### src/rtl/clkarb_pkg.sv
// Shared constants, FSM state type and clamp helper for the clock rate arbiter.
// The arbitration scheme is selected by CLKARB_FIXED_PRI_EN (see clkarb_rr_arbiter).
package clkarb_pkg;
    localparam int NREQ = 4;
    localparam int N_W  = 32;
    localparam int ID_W = 2;

    localparam int unsigned DFLT_N     = 10;
    localparam int unsigned DFLT_MIN_N = 2;

    typedef enum logic {
        IDLE = 1'b0,
        WAIT = 1'b1
    } state_t;

    function automatic logic [N_W-1:0] clamp_n(input logic [N_W-1:0] n, input logic [N_W-1:0] lo);
        return (n < lo) ? lo : n;
    endfunction
endpackage

### src/rtl/clkarb_rr_arbiter.sv
// 4-way arbiter with one-hot grant; round-robin by default, fixed priority
// (req[0] highest) when CLKARB_FIXED_PRI_EN is defined.
module clkarb_rr_arbiter
    import clkarb_pkg::*;
(
    input  logic            clk,
    input  logic            resetn,
    input  logic [NREQ-1:0] req,
    input  logic            accept,
    output logic [NREQ-1:0] gnt,
    output logic [ID_W-1:0] gnt_id,
    output logic            any
);
    logic [ID_W-1:0] ptr;
    logic [ID_W-1:0] idx;

    // Walk from the farthest offset down so the nearest requester to ptr wins.
    always_comb begin
        gnt    = '0;
        gnt_id = '0;
        any    = 1'b0;
        idx    = '0;
        for (int k = NREQ - 1; k >= 0; k--) begin
            idx = ptr + ID_W'(k);
            if (req[idx]) begin
                gnt_id = idx;
                any    = 1'b1;
            end
        end
        if (any) gnt[gnt_id] = 1'b1;
    end

    // Fixed priority is round-robin with the search start pinned at 0.
    always_ff @(posedge clk) begin
        if (!resetn) begin
            ptr <= '0;
        end else if (accept) begin
`ifdef CLKARB_FIXED_PRI_EN
            ptr <= '0;
`else
            ptr <= gnt_id + ID_W'(1);
`endif
        end
    end
endmodule

### src/rtl/clock_rate_arbiter.sv
// Clock divider whose ratio is renegotiated by four requesters; a captured ratio
// takes effect only on an outclk 1->0 boundary. Arbitration mode: CLKARB_FIXED_PRI_EN.
module clock_rate_arbiter
    import clkarb_pkg::*;
#(
    parameter int unsigned DEFAULT_N = DFLT_N,
    parameter int unsigned MIN_N     = DFLT_MIN_N
) (
    input  logic                 refclk,
    input  logic                 resetn,
    input  logic [NREQ-1:0]      req,
    input  logic [NREQ*N_W-1:0]  req_n,
    output logic [NREQ-1:0]      grant,
    output logic                 switched,
    output logic                 pending,
    output logic [N_W-1:0]       active_n,
    output logic [ID_W-1:0]      active_id,
    output logic                 outclk
);
    state_t                     state;
    logic [N_W-1:0]             counter;
    logic [N_W-1:0]             half;
    logic [N_W-1:0]             pend_n;
    logic [ID_W-1:0]            pend_id;
    logic                       toggle;
    logic                       boundary;
    logic                       accept;
    logic [NREQ-1:0]            sel;
    logic [ID_W-1:0]            sel_id;
    logic                       sel_any;
    logic [NREQ-1:0][N_W-1:0]   lanes;

    assign lanes    = req_n;
    assign half     = (active_n >> 1) - N_W'(1);
    assign toggle   = (counter >= half);
    assign boundary = toggle && outclk;
    assign accept   = (state == IDLE) && sel_any;
    assign pending  = (state == WAIT);

    clkarb_rr_arbiter u_arb (
        .clk    (refclk),
        .resetn (resetn),
        .req    (req),
        .accept (accept),
        .gnt    (sel),
        .gnt_id (sel_id),
        .any    (sel_any)
    );

    always_ff @(posedge refclk) begin
        if (!resetn) begin
            state     <= IDLE;
            counter   <= '0;
            outclk    <= 1'b0;
            active_n  <= N_W'(DEFAULT_N);
            active_id <= '0;
            pend_n    <= '0;
            pend_id   <= '0;
            grant     <= '0;
            switched  <= 1'b0;
        end else begin
            grant    <= '0;
            switched <= 1'b0;
            if (toggle) begin
                outclk  <= ~outclk;
                counter <= '0;
            end else begin
                counter <= counter + N_W'(1);
            end
            // WAIT ignores req, so an apply and a capture never share a cycle.
            case (state)
                IDLE: if (sel_any) begin
                    pend_n  <= clamp_n(lanes[sel_id], N_W'(MIN_N));
                    pend_id <= sel_id;
                    grant   <= sel;
                    state   <= WAIT;
                end
                WAIT: if (boundary) begin
                    active_n  <= pend_n;
                    active_id <= pend_id;
                    counter   <= '0;
                    outclk    <= 1'b0;
                    switched  <= 1'b1;
                    state     <= IDLE;
                end
                default: state <= IDLE;
            endcase
        end
    end
endmodule

### config.mk
export PLATFORM = ihp-sg13g2
export DESIGN_NAME = clock_rate_arbiter
export DESIGN_NICKNAME = d
export VERILOG_FILES = /design/src/rtl/clkarb_pkg.sv /design/src/rtl/clkarb_rr_arbiter.sv /design/src/rtl/clock_rate_arbiter.sv
export SDC_FILE = /design/constraint.sdc
export NUM_CORES = 1
export LEC_CHECK = 0
export BUFFER_PORTS_ARGS = -buffer_cell sg13g2_buf_2
export CORE_ASPECT_RATIO = 1.1
export CORE_MARGIN = 22
export CORE_UTILIZATION = 45
export DETAILED_ROUTE_END_ITERATION = 10
export PLACE_DENSITY = 0.68
export SLEW_MARGIN = 20
export SYNTH_ARGS = -nofsm -noshare
export SYNTH_HDL_FRONTEND = slang
export SYNTH_HIERARCHICAL = 1
export SYNTH_SLANG_ARGS = --single-unit
### constraint.sdc
create_clock -name refclk -period 2.49 [get_ports refclk]
set_clock_uncertainty 0.2 [all_clocks]
set_input_delay 0.498 -clock refclk [delete_from_list [all_inputs] [get_ports refclk]]
set_output_delay 0.498 -clock refclk [all_outputs]
set_load 0.01 [all_outputs]
== Word-level counts from Yosys, hierarchy flattened ==
Cells that the tools add are included.

* Output and inout port bits: 41
* Bits in registers: 109
* Bits of input ports: 134
* Word-level logic and storage cells: 66

* Add/sub/neg operators: 6
* $lt $le $gt $ge: 8
* Mux-type cells: 31
* Reduce and logical (&&, ||, !) cells: 7
* Bitwise gates (word level): 4

{| class="wikitable"
|+ Operators by type and width
! kind !! count
|-
| $mux W32 || 5
|-
| $bmux W32 S2 || 1
|-
| $add A32 B1 Y32 const B || 1
|-
| $ge A32 B32 Y1 || 1
|-
| $lt A32 B2 Y1 const B || 1
|-
| $sub A31 B1 Y32 const B || 1
|-
| $lt A2 B3 Y1 const B || 5
|-
| $mux W1 || 15
|-
| $bmux W1 S2 || 4
|-
| $mux W2 || 4
|-
| $reduce_and A2 Y1 || 3
|-
| $add A2 B1 Y2 const B || 2
|-
| $add A2 B2 Y2 const B || 2
|-
| $not A1 Y1 || 4
|-
| $logic_and A1 B1 Y1 || 3
|-
| $reduce_or A3 Y1 || 1
|-
| $demux W1 S2 || 1
|-
| $ge A2 B1 Y1 const B || 1
|-
| $pmux W1 S2 || 1
|}

== Depth between registers and ports, before layout ==
Gate-level depths: netlist (run 1).

* Depth in word-level cells: 11
* Mapped depth: 14
* Depth with buffers taken out: 10

== Modules after synthesis ==
The synthesis (run 1) kept the hierarchy.

{| class="wikitable"
|+ Modules (own cells, without submodules)
! module !! times used !! sequential area each (µm²) !! area an instance (µm²) !! cells each
|-
| clock_rate_arbiter || 1 || 5241.8 || 13429.7 || 849
|-
| clkarb_rr_arbiter || 1 || 98.0 || 339.3 || 27
|}

== Worst setup path after synthesis (run 1) ==
OpenSTA, ideal clock, no wires.

* Path type: in2reg
* Start: input port req[0]
* End: register pend_n[0]
* Arrival time: 2295 ps
* Buffers on the path: 3
* Setup time: 124 ps
* Cell stages on the path: 12
* Setup slack: -129 ps
* Data required time: 2166 ps
* Path through: mux2_1 > a221oi_1 > buf_2 > buf_1 > buf_1 > mux4_1 > nor4_1 > nand4_1 > o21ai_1 > inv_1 > a22oi_1 > nor2_1

* Longest elaborated chain between the ends: 10
* Elaborated cells on any way between the ends: 21
* Classes of those cells: order compare: 1; mux: 19; reduce/logical: 1

{| class="wikitable"
|+ RTL lines
! item !! RTL line !! source
|-
| start: declaration || clock_rate_arbiter.sv:11 || <nowiki>input logic [NREQ-1:0] req,</nowiki>
|-
| $bmux W1 S2 || clkarb_rr_arbiter.sv:25 || <nowiki>if (req[idx]) begin</nowiki>
|-
| $mux W1 (not written as such) || clkarb_rr_arbiter.sv:25 ||
|-
| $mux W2 (3 in a row) || clkarb_rr_arbiter.sv:25 ||
|-
| $mux W2 (*) || clkarb_rr_arbiter.sv:25 ||
|-
| net sel_id[0] || clock_rate_arbiter.sv:29 || <nowiki>logic [ID_W-1:0] sel_id;</nowiki>
|-
| $bmux W32 S2 (*) || clock_rate_arbiter.sv:73 || <nowiki>pend_n <= clamp_n(lanes[sel_id], N_W'(MIN_N));</nowiki>
|-
| $mux W32 (not written as such) (*) || clock_rate_arbiter.sv:73 ||
|-
| $lt A32 B2 Y1 || clkarb_pkg.sv:17 || <nowiki>return (n < lo) ? lo : n;</nowiki>
|-
| $mux W32 (*) || clkarb_pkg.sv:17 ||
|-
| end signal: assignment || clock_rate_arbiter.sv:73 ||
|-
| end: declaration || clock_rate_arbiter.sv:23 || <nowiki>logic [N_W-1:0] pend_n;</nowiki>
|}

The timed path passes the listed nets; every way through them passes the cells marked *. The select of a mux whose other input is x is not followed.
A chain may end at the register's enable or synchronous reset.

== Final worst setup path (run 1) ==
* Start: register active_n[7]
* End: register active_n[9]

* Longest elaborated chain between the ends: 4

{| class="wikitable"
|+ RTL lines
! item !! RTL line !! source
|-
| start: declaration || clock_rate_arbiter.sv:16 || <nowiki>output logic [N_W-1:0] active_n,</nowiki>
|-
| start signal: assignment || clock_rate_arbiter.sv:55 || <nowiki>active_n <= N_W'(DEFAULT_N);</nowiki>
|-
| start signal: assignment || clock_rate_arbiter.sv:79 || <nowiki>active_n <= pend_n;</nowiki>
|-
| $sub A31 B1 Y32 || clock_rate_arbiter.sv:34 || <nowiki>assign half = (active_n >> 1) - N_W'(1);</nowiki>
|-
| $ge A32 B32 Y1 || clock_rate_arbiter.sv:35 || <nowiki>assign toggle = (counter >= half);</nowiki>
|-
| $logic_and A1 B1 Y1 || clock_rate_arbiter.sv:36 || <nowiki>assign boundary = toggle && outclk;</nowiki>
|-
| $reduce_and A2 Y1 (no source line) || -- ||
|}

No other way between the ends.

==> results of run 1 <==
layer usage:
metal	GRT usage, %	up-vias
Metal1	-	3742
Metal3	15.1	135
Metal5	0	-
Metal2	19.4	3075
Metal4	0	0
per-stage QoR:
| step | TNS, ns | worst slack, ns |
|---|---|---|
| final | 0 | 0.106 |
| after global routing | -0.333 | -0.0439 |
| after CTS | 0 | 0.0235 |
| after detailed placement | 0 | 0.00678 |
| after global placement | 0 | 0.0131 |
| after floorplan | 0 | 0.0287 |
layout by cell type (no fill, tap or decap), types with 16 or more instances in the layout:
cell type / instances
nor4_1: 16
nand2_1: 91
a221oi_1: 16
nand3_1: 21
xnor2_1: 27
dfrbpq_1: 109
inv_1: 42
tiehi: 109
buf_16: 16
buf_2: 189
and2_1: 62
nand4_1: 23
nor3_1: 46
a21oi_1: 63
mux2_1: 42
buf_1: 90
nor2_1: 58
o21ai_1: 38
mux4_1: 32
what timing repair did:
| item | 4_1_cts | 5_1_grt |
|---|---|---|
| endpoints found under the setup margin | 1 | 68 |
| resized for setup | 1 | 18 |
| hold buffers | 0 | 0 |
| pin swaps | 0 | 13 |
| setup buffers | 0 | 11 |
critical path: stages, from the launching register on:
cell and delay, ns:
dfrbpq_1 0.22, or3_2 0.25, or4_1 0.26, buf_2 0.13
buf_8 0.09, o21ai_1 0.10, nand3b_1 0.13, nand3_1 0.06
a21oi_1 0.07, a221oi_1 0.21, buf_1 0.13, a21oi_2 0.08
buf_8 0.10, buf_4 0.09, mux2_1 0.14
worst max-delay path by stage:
stage                                   startpoint                       end  slack, ns  cells after the start
after floorplan                             req[0]    pend_n[0]$_SDFFE_PN0P_       0.03                     12
after global placement                      req[0]    pend_n[0]$_SDFFE_PN0P_       0.01                     12
after detailed placement                    req[0]    pend_n[0]$_SDFFE_PN0P_      0.007                     12
after CTS                 active_n[1]$_SDFFE_PN1P_     counter[6]$_SDFF_PN0_       0.02                     13
after global routing      active_n[4]$_SDFFE_PN0P_     counter[2]$_SDFF_PN0_      -0.04                     14
final                     active_n[7]$_SDFFE_PN0P_  active_n[9]$_SDFFE_PN0P_       0.11                     14
state kept, by name, summed over array words and instances, names as in the netlist:
name and count:
active_n 32, counter 32, pend_n 32, grant 4
active_id 2, pend_id 2, u_arb/ptr 2, outclk 1
pending 1, switched 1
cell type report:
| type | instances | area [um2] | area share (%) |
|---|---|---|---|
| multi-input cells | 640 | 7520 | 43.5 |
| flip-flops and latches | 109 | 5340 | 30.8 |
| repair buffers | 295 | 2680 | 15.5 |
| tie cells | 109 | 791 | 4.57 |
| clock buffers | 17 | 749 | 4.33 |
| inverters | 39 | 212 | 1.23 |
| clock inverters | 3 | 16.3 | 0.0943 |
report_power, final:
part	switching (mW)	internal, mW	total [mW]
Combinational	0.251	0.315	0.566
Sequential	0.0304	2.46	2.49
Clock	0.491	0.965	1.46
Total	0.772	3.74	4.52
cells by family after synthesis:
family	after synthesis
AOI/OAI and AO/OA	139
xor gates and xnor gates	42
buffers and inverters	125
DFF	109
muxes	74
other	2
and+or+nand+nor	385
==> results list, run 1 <==
- In this run the remaining antenna-violating nets after routing total 0.
* Clock period minus final worst setup slack: 2.38 ns
- The number of antenna violations at the first check in global routing came to 0.
- Synthesis produced a netlist whose cell count is 876.
* Worst IR Drop VDD: 9.02 mV
- Cell area after technology mapping: 13,800 um2
- Logic depth of the worst register-to-register path: 14
* Level count of the clock H-tree: 4
- Sequential-to-total area share from yosys stat: 38.8%
- The startpoint identified for the worst register-to-register timing path is active_n[7]$_SDFFE_PN0P_.
- Prevailing post-synth register cell: dfrbpq_1
- Post-route DRC violation count: 0
- Post-synthesis mux area share: 14.4%
- Fraction of final layout cells with drive strength greater than 1: 19.7%
* Hold slack final: 0.0982 ns
- In this run the most critical hold path is launched from pend_n[2]$_SDFFE_PN0P_.
* Area growth syn-to-layout: 25.7%
* Die Span X: 211 um
- Summing over every cut layer, the via total after detailed routing is 6,952.
- The critical path is of the register to register type.
- Final design utilization: 57.3%
* Share of the synthesized area in the top cell type: 38.8%
* Final hold violations: 0
* Port Buffer Count: 174
* Overflow left after global routing: 0
- For this block, the initial DRC count from the detailed router was 265.
- The worst pin sits at a relative slew slack of 85.0%.
- Well Taps: 0
- Setup violations remaining at the end of the flow were counted as 0.
- Max-slew violation count: 0
- Estimated wirelength of the detail-placed design: 25.1 mm
- After the last flow step, the layout net total stands at 1,345.
* Post-synthesis average cell area: 15.7 um2
* Wire length on Metal4: 736 um
* Number of antenna diodes: 0
- Post-layout instance count excluding filler cells: 1,212
- In this run the register-to-register setup slack is 0.11 ns.
- Number of I/O pins: 175
* Hold Path Sink: pend_n[2]$_SDFFE_PN0P_
- Before antenna repair, the detailed router went through 5 iterations.
- Final critical-path share of the clock period: 95.7%
- Total power after layout: 4.52 mW
* Worst flop-to-flop path endpoint: active_n[9]$_SDFFE_PN0P_
- After detailed routing, the total wire length is 30.3 mm.
* Hold Path Cell Cnt: 2
- The synthesized netlist devotes 10.2% of its cell area to compound gates.
* Clock tree from TritonCTS: built
- Max Fanout on Critical Path: 7
* Average wire per standard cell: 25.0 um
- Placed cell areas: 16,300 um2
- At the end of routability-driven placement, the weighted congestion stood at 0.652.
* Max-cap viol count: 0
- After clock tree synthesis, the clock-pin slew on the worst setup and hold paths is 0.03 ns.
- Area share of xor/xnor cells in the synthesized design: 4.43%
- Synth warn: 4
- Slew of the pin with the lowest slew margin: 0.377 ns
- Once the floorplan was initialized, standard cells occupied 45.6% of the core.
- Startpoint types: register
- Simple-gate share of the synthesized area: 25.1%
- The finished cells cover 17,300 um2.
- Max-fanout violation count: 1
- Cell total after placement: 1,181
- Largest area contributor in the netlist: dfrbpq_1
- Metal2 Routed Length: 14.4 mm
- The floorplan step defined a die boundary enclosing 47,900 um2.
- Area inside the core boundary: 30,200 um2
- Total of flip-flops plus latches after synthesis: 109
* Die outline height: 227 um
- In the routed layout, each cell is associated on average with a via count of 5.74.
- The flow ran to the end, but the final reports show violations.
- Row cnt: 48
- At the worst endpoint, the required time is 2.46 ns.
- By area, the combinational part of the netlist is dominated by simple AND/OR/NAND/NOR gates.
* Maximum number of pins on one net before global-route repair: 17
- Global-route wire length before repair: 47.2 mm
* GR Util All Layers: 8.51%
- Reported leakage power: 909 nW
- Counting instances in the post-synthesis netlist gives the leading cell types as dfrbpq_1 (109), nand2_1 (91), buf_1 (66).
* Clock sinks: 109
- Number of distinct standard cells referenced by the synthesized netlist: 34
- Worst setup EP type: register
- The final reports fail on fanout limit.
- Vias in the first global route: 7,266
- After detailed routing, the Metal3 layer carries 15.1 mm of wire.
- Power density over the cells: 261 nW/um2
- Achievable Freq: 0.419 GHz
- Routed signal wires occupy layers up through Metal4.
- Unrepaired setup endpoints after global routing: yes
- In this run the worst hold path is classified as register to register.
* Data arrival time at the worst-slack endpoint: 2.36 ns
* Cell types occupying the most area after synthesis: dfrbpq_1 (39%), mux4_1 (8.9%), mux2_1 (5.5%)
- Fill cell total of the finished layout: 1,641
* Clock root buffer: buf_8
- Most instantiated library cell after synthesis: dfrbpq_1
* CTS Buf Count: 17
* Max Buffers Root-to-Sink: 2
* Insertion delay to the later sink of the worst-skew pair: 0.30 ns
(Power assumes the default switching activity.)
==> inputs of run 2 (changes only) <==
Settings changed: CELL_PAD_IN_SITES_DETAIL_PLACEMENT set to 1, CELL_PAD_IN_SITES_GLOBAL_PLACEMENT set to 1, CORE_UTILIZATION 45 to 40, PLACE_DENSITY 0.68 to 0.76.
==> run 2 against run 1 <==
  * The run still ends with fanout limit unresolved
  * Worst setup slack lost 0.077 ns
  * Maximum frequency shrank 3.1%
  * Cell count grew 0.83%
  * Via count grew 2.0%
  * Utilization shrank 5.5 points
  * Largest cell class unchanged
  * Sequential cell count is the same
  * Critical endpoint is now outclk$_SDFF_PN0_
  * Combinational power grew 10%
  * Non-clock buffer count grew 10
==> results list, run 2 (synthesized netlist as in run 1, its figures left out) <==
- Run status: finished with violations
- The final reports fail on fanout limit.
- The number of global-route vias before repair was 7,581.
- Slew margin rel.: 87.0%
- Row cnt: 51
* Category of the most critical setup path: register to register
- In the routed design, unresolved DRC markers number 0.
- Measured along the x axis, the die boundary spans 221 um.
- The floorplan step defined a core boundary enclosing 34,100 um2.
* DP Worst Slack: 0.0203 ns
* # setup viols final: 0
- Global routing used 8.42% of the available tracks across all layers.
* Final ANT Viol Nets: 0
- Worst setup EP type: register
- In the routed layout, each cell is associated on average with a via count of 5.80.
* Clock root buffer: buf_8
- CP Cell Sequence: or4_1, buf_8, or4_2, buf_8, nor3_2, buf_1, a221oi_1, o21ai_1, a21o_1, o21ai_1, a21oi_2, buf_8, buf_1, mux2_1
* Number of antenna diodes: 0
- Counting stages on the worst path, the most repeated cell is buf_8.
* Power spent charging and discharging nets: 816 uW
- Buf/Inv on CP: 5
* Estimated wirelength of the detail-placed design: 27.7 mm
- Excluding fillers, the count of instances in the completed layout stands at 1,222.
- Fill cell total of the finished layout: 2,388
- Once routing completed, OpenROAD measured the worst setup slack at 0.0288 ns.
- Total power after layout: 4.59 mW
* Achievable Freq: 0.406 GHz
- Data on the critical path arrives at its endpoint at 2.44 ns.
- Startpoint types: register
- The routed layout has 7,090 vias.
- At the later pin of the worst-skew pair, clock insertion delay measures 0.30 ns.
- In the final timing run, aggregate negative setup slack is 0 ns.
- Registers with the most flip-flops: active_n x32, counter x32, pend_n x32
* Worst min-delay path class: register to register
- In this run the number of H-tree levels came out at 4.
- The tree built by TritonCTS fans out to 109 sinks.
- Well Taps: 0
- Max-cap violations in this run came to 0.
* Sequential fraction of design power: 54.3%
* Switching fraction of total power: 17.8%
* Max Fanout on Critical Path: 7
- Initial drt markers: 341
* Cell total after placement: 1,188
* Wire length after detailed routing: 34.1 mm
- Die outline height: 239 um
- Initial antenna violation count: 0
* DR pass1 iterations: 4
* Reported leakage power: 1010 nW
- For this run the aggregate overflow at the end of global routing stands at 0.
- Unrepaired setup endpoints after global routing: yes
* Worst IR Drop VDD: 11.6 mV
- Register-to-Register Setup Slack: 0.03 ns
- Cell Int Power: 3.78 mW
- Max Buffers Root-to-Sink: 2
- Commonest non-fill, non-tap cell in the layout: buf_2
- The cell family contributing the most delay on the critical path is simple AND/OR/NAND/NOR gates.
- On the critical path, the stage with the largest delay is an instance of or4_2.
- Per report_power, the clock group accounts for 32.1% of the total.
- Fin area: 17,600 um2
- After detailed placement, the total cell area comes to 16,400 um2.
- Routability Congestion: 0.639
- Port Buffer Count: 174
- Buffers inserted during clock tree synthesis total 17.
* Clock tree from TritonCTS: built
- Slew of the pin with the lowest slew margin: 0.327 ns
- Part of the total power dissipated in combinational logic: 13.6%
- Biggest cell delay along the critical path: 0.33 ns
- The worst path needs 2.46 ns of the cycle, external delays included.
- Final critical-path share of the clock period: 98.8%
- Die Outline Area: 52,700 um2
- The first global-routing pass estimated 51.4 mm of wire.
- The max-slew violation total from the final report was 0.
* Power density over the cells: 261 nW/um2
- Number of I/O pins: 175
* Maximum number of pins on one net before global-route repair: 17
* Final net count: 1,355
- The count of endpoints failing hold in the final timing report was 0.
- Cells with a size suffix above 1 make up 20.7% of the layout.
* Max-fanout violation count: 1
- Endpoint required time on the critical path: 2.47 ns
- Average wire per standard cell: 27.9 um
- Top library cells by usage in the layout, fill and taps aside: buf_2 (185), tiehi (109), dfrbpq_1 (108)
- From synthesis to final layout, the design area changed by 28.1%.
* Clock-pin slew on the worst setup and hold paths: 0.03 ns
- Starting density of the core: 40.4%
[run 2: cell types whose count changed in the layout (fill, tap and decap cells not counted), sizes merged]
cell  before  now
buf      312  322
[run 2: power by group through the flow]
stage | Sequential [mW] | Combinational [mW] | Clock (mW)
final | 2.49 | 0.625 | 1.48
after floorplan | 2.51 | 0.385 | 0
after global placement | 2.51 | 0.577 | 0
after global routing | 2.50 | 0.677 | 1.56
after detailed placement | 2.52 | 0.590 | 0
after CTS | 2.50 | 0.593 | 1.51
[run 2: final cells by class]
class	instances	area, um2	area share, %
clock buffers	17	749	4.25
clock inverters	3	16.3	0.0926
repair buffers	305	2950	16.7
flip-flops and latches	109	5340	30.3
multi-input cells	640	7570	42.9
tie cells	109	791	4.49
inverters	39	212	1.20
[run 2: final timing paths]
| path | endpoint | cells after the start | from |
|---|---|---|---|
| worst max-delay path | outclk$_SDFF_PN0_ | 14 | active_n[4]$_SDFFE_PN0P_ |
| worst min-delay path | pend_n[24]$_SDFFE_PN0P_ | 2 | pend_n[24]$_SDFFE_PN0P_ |
| worst max register to register | outclk$_SDFF_PN0_ | 14 | active_n[4]$_SDFFE_PN0P_ |
| worst min register to register | pend_n[24]$_SDFFE_PN0P_ | 2 | pend_n[24]$_SDFFE_PN0P_ |
[run 2: per-stage QoR]
| stage | hold slack [ns] | utilization, % |
|---|---|---|
| finish | 0.0940 | 51.8 |
| global route | 0.113 | 51.8 |
| CTS | 0.0983 | 50.5 |
| detailed placement | 0.0903 | 48.3 |
| global placement | 0.0868 | 48.3 |
| floorplan | 0.0756 | - |
[run 2: what timing repair did]
| action | in CTS | in global routing |
|---|---|---|
| setup buffers | 0 | 14 |
| gates cloned | 0 | 0 |
| endpoints found under the setup margin | 1 | 69 |
| pin swaps | 1 | 18 |
| hold buffers | 0 | 0 |
| resized for setup | 0 | 39 |
[run 2: per-layer routing]
metal / GRT usage (%) / vias to the layer above / routed length [um]
Metal3: 14.2 / 115 / 15900
Metal5: 0 / - / 8
Metal4: 0 / 2 / 818
Metal1: - / 3768 / -
Metal2: 20.0 / 3205 / 17300
[run 2: tightest hold or removal path: stages, from the launching register on]
cell and delay, ns:
dfrbpq_1 0.17, nand2_1 0.03, a21oi_1 0.05
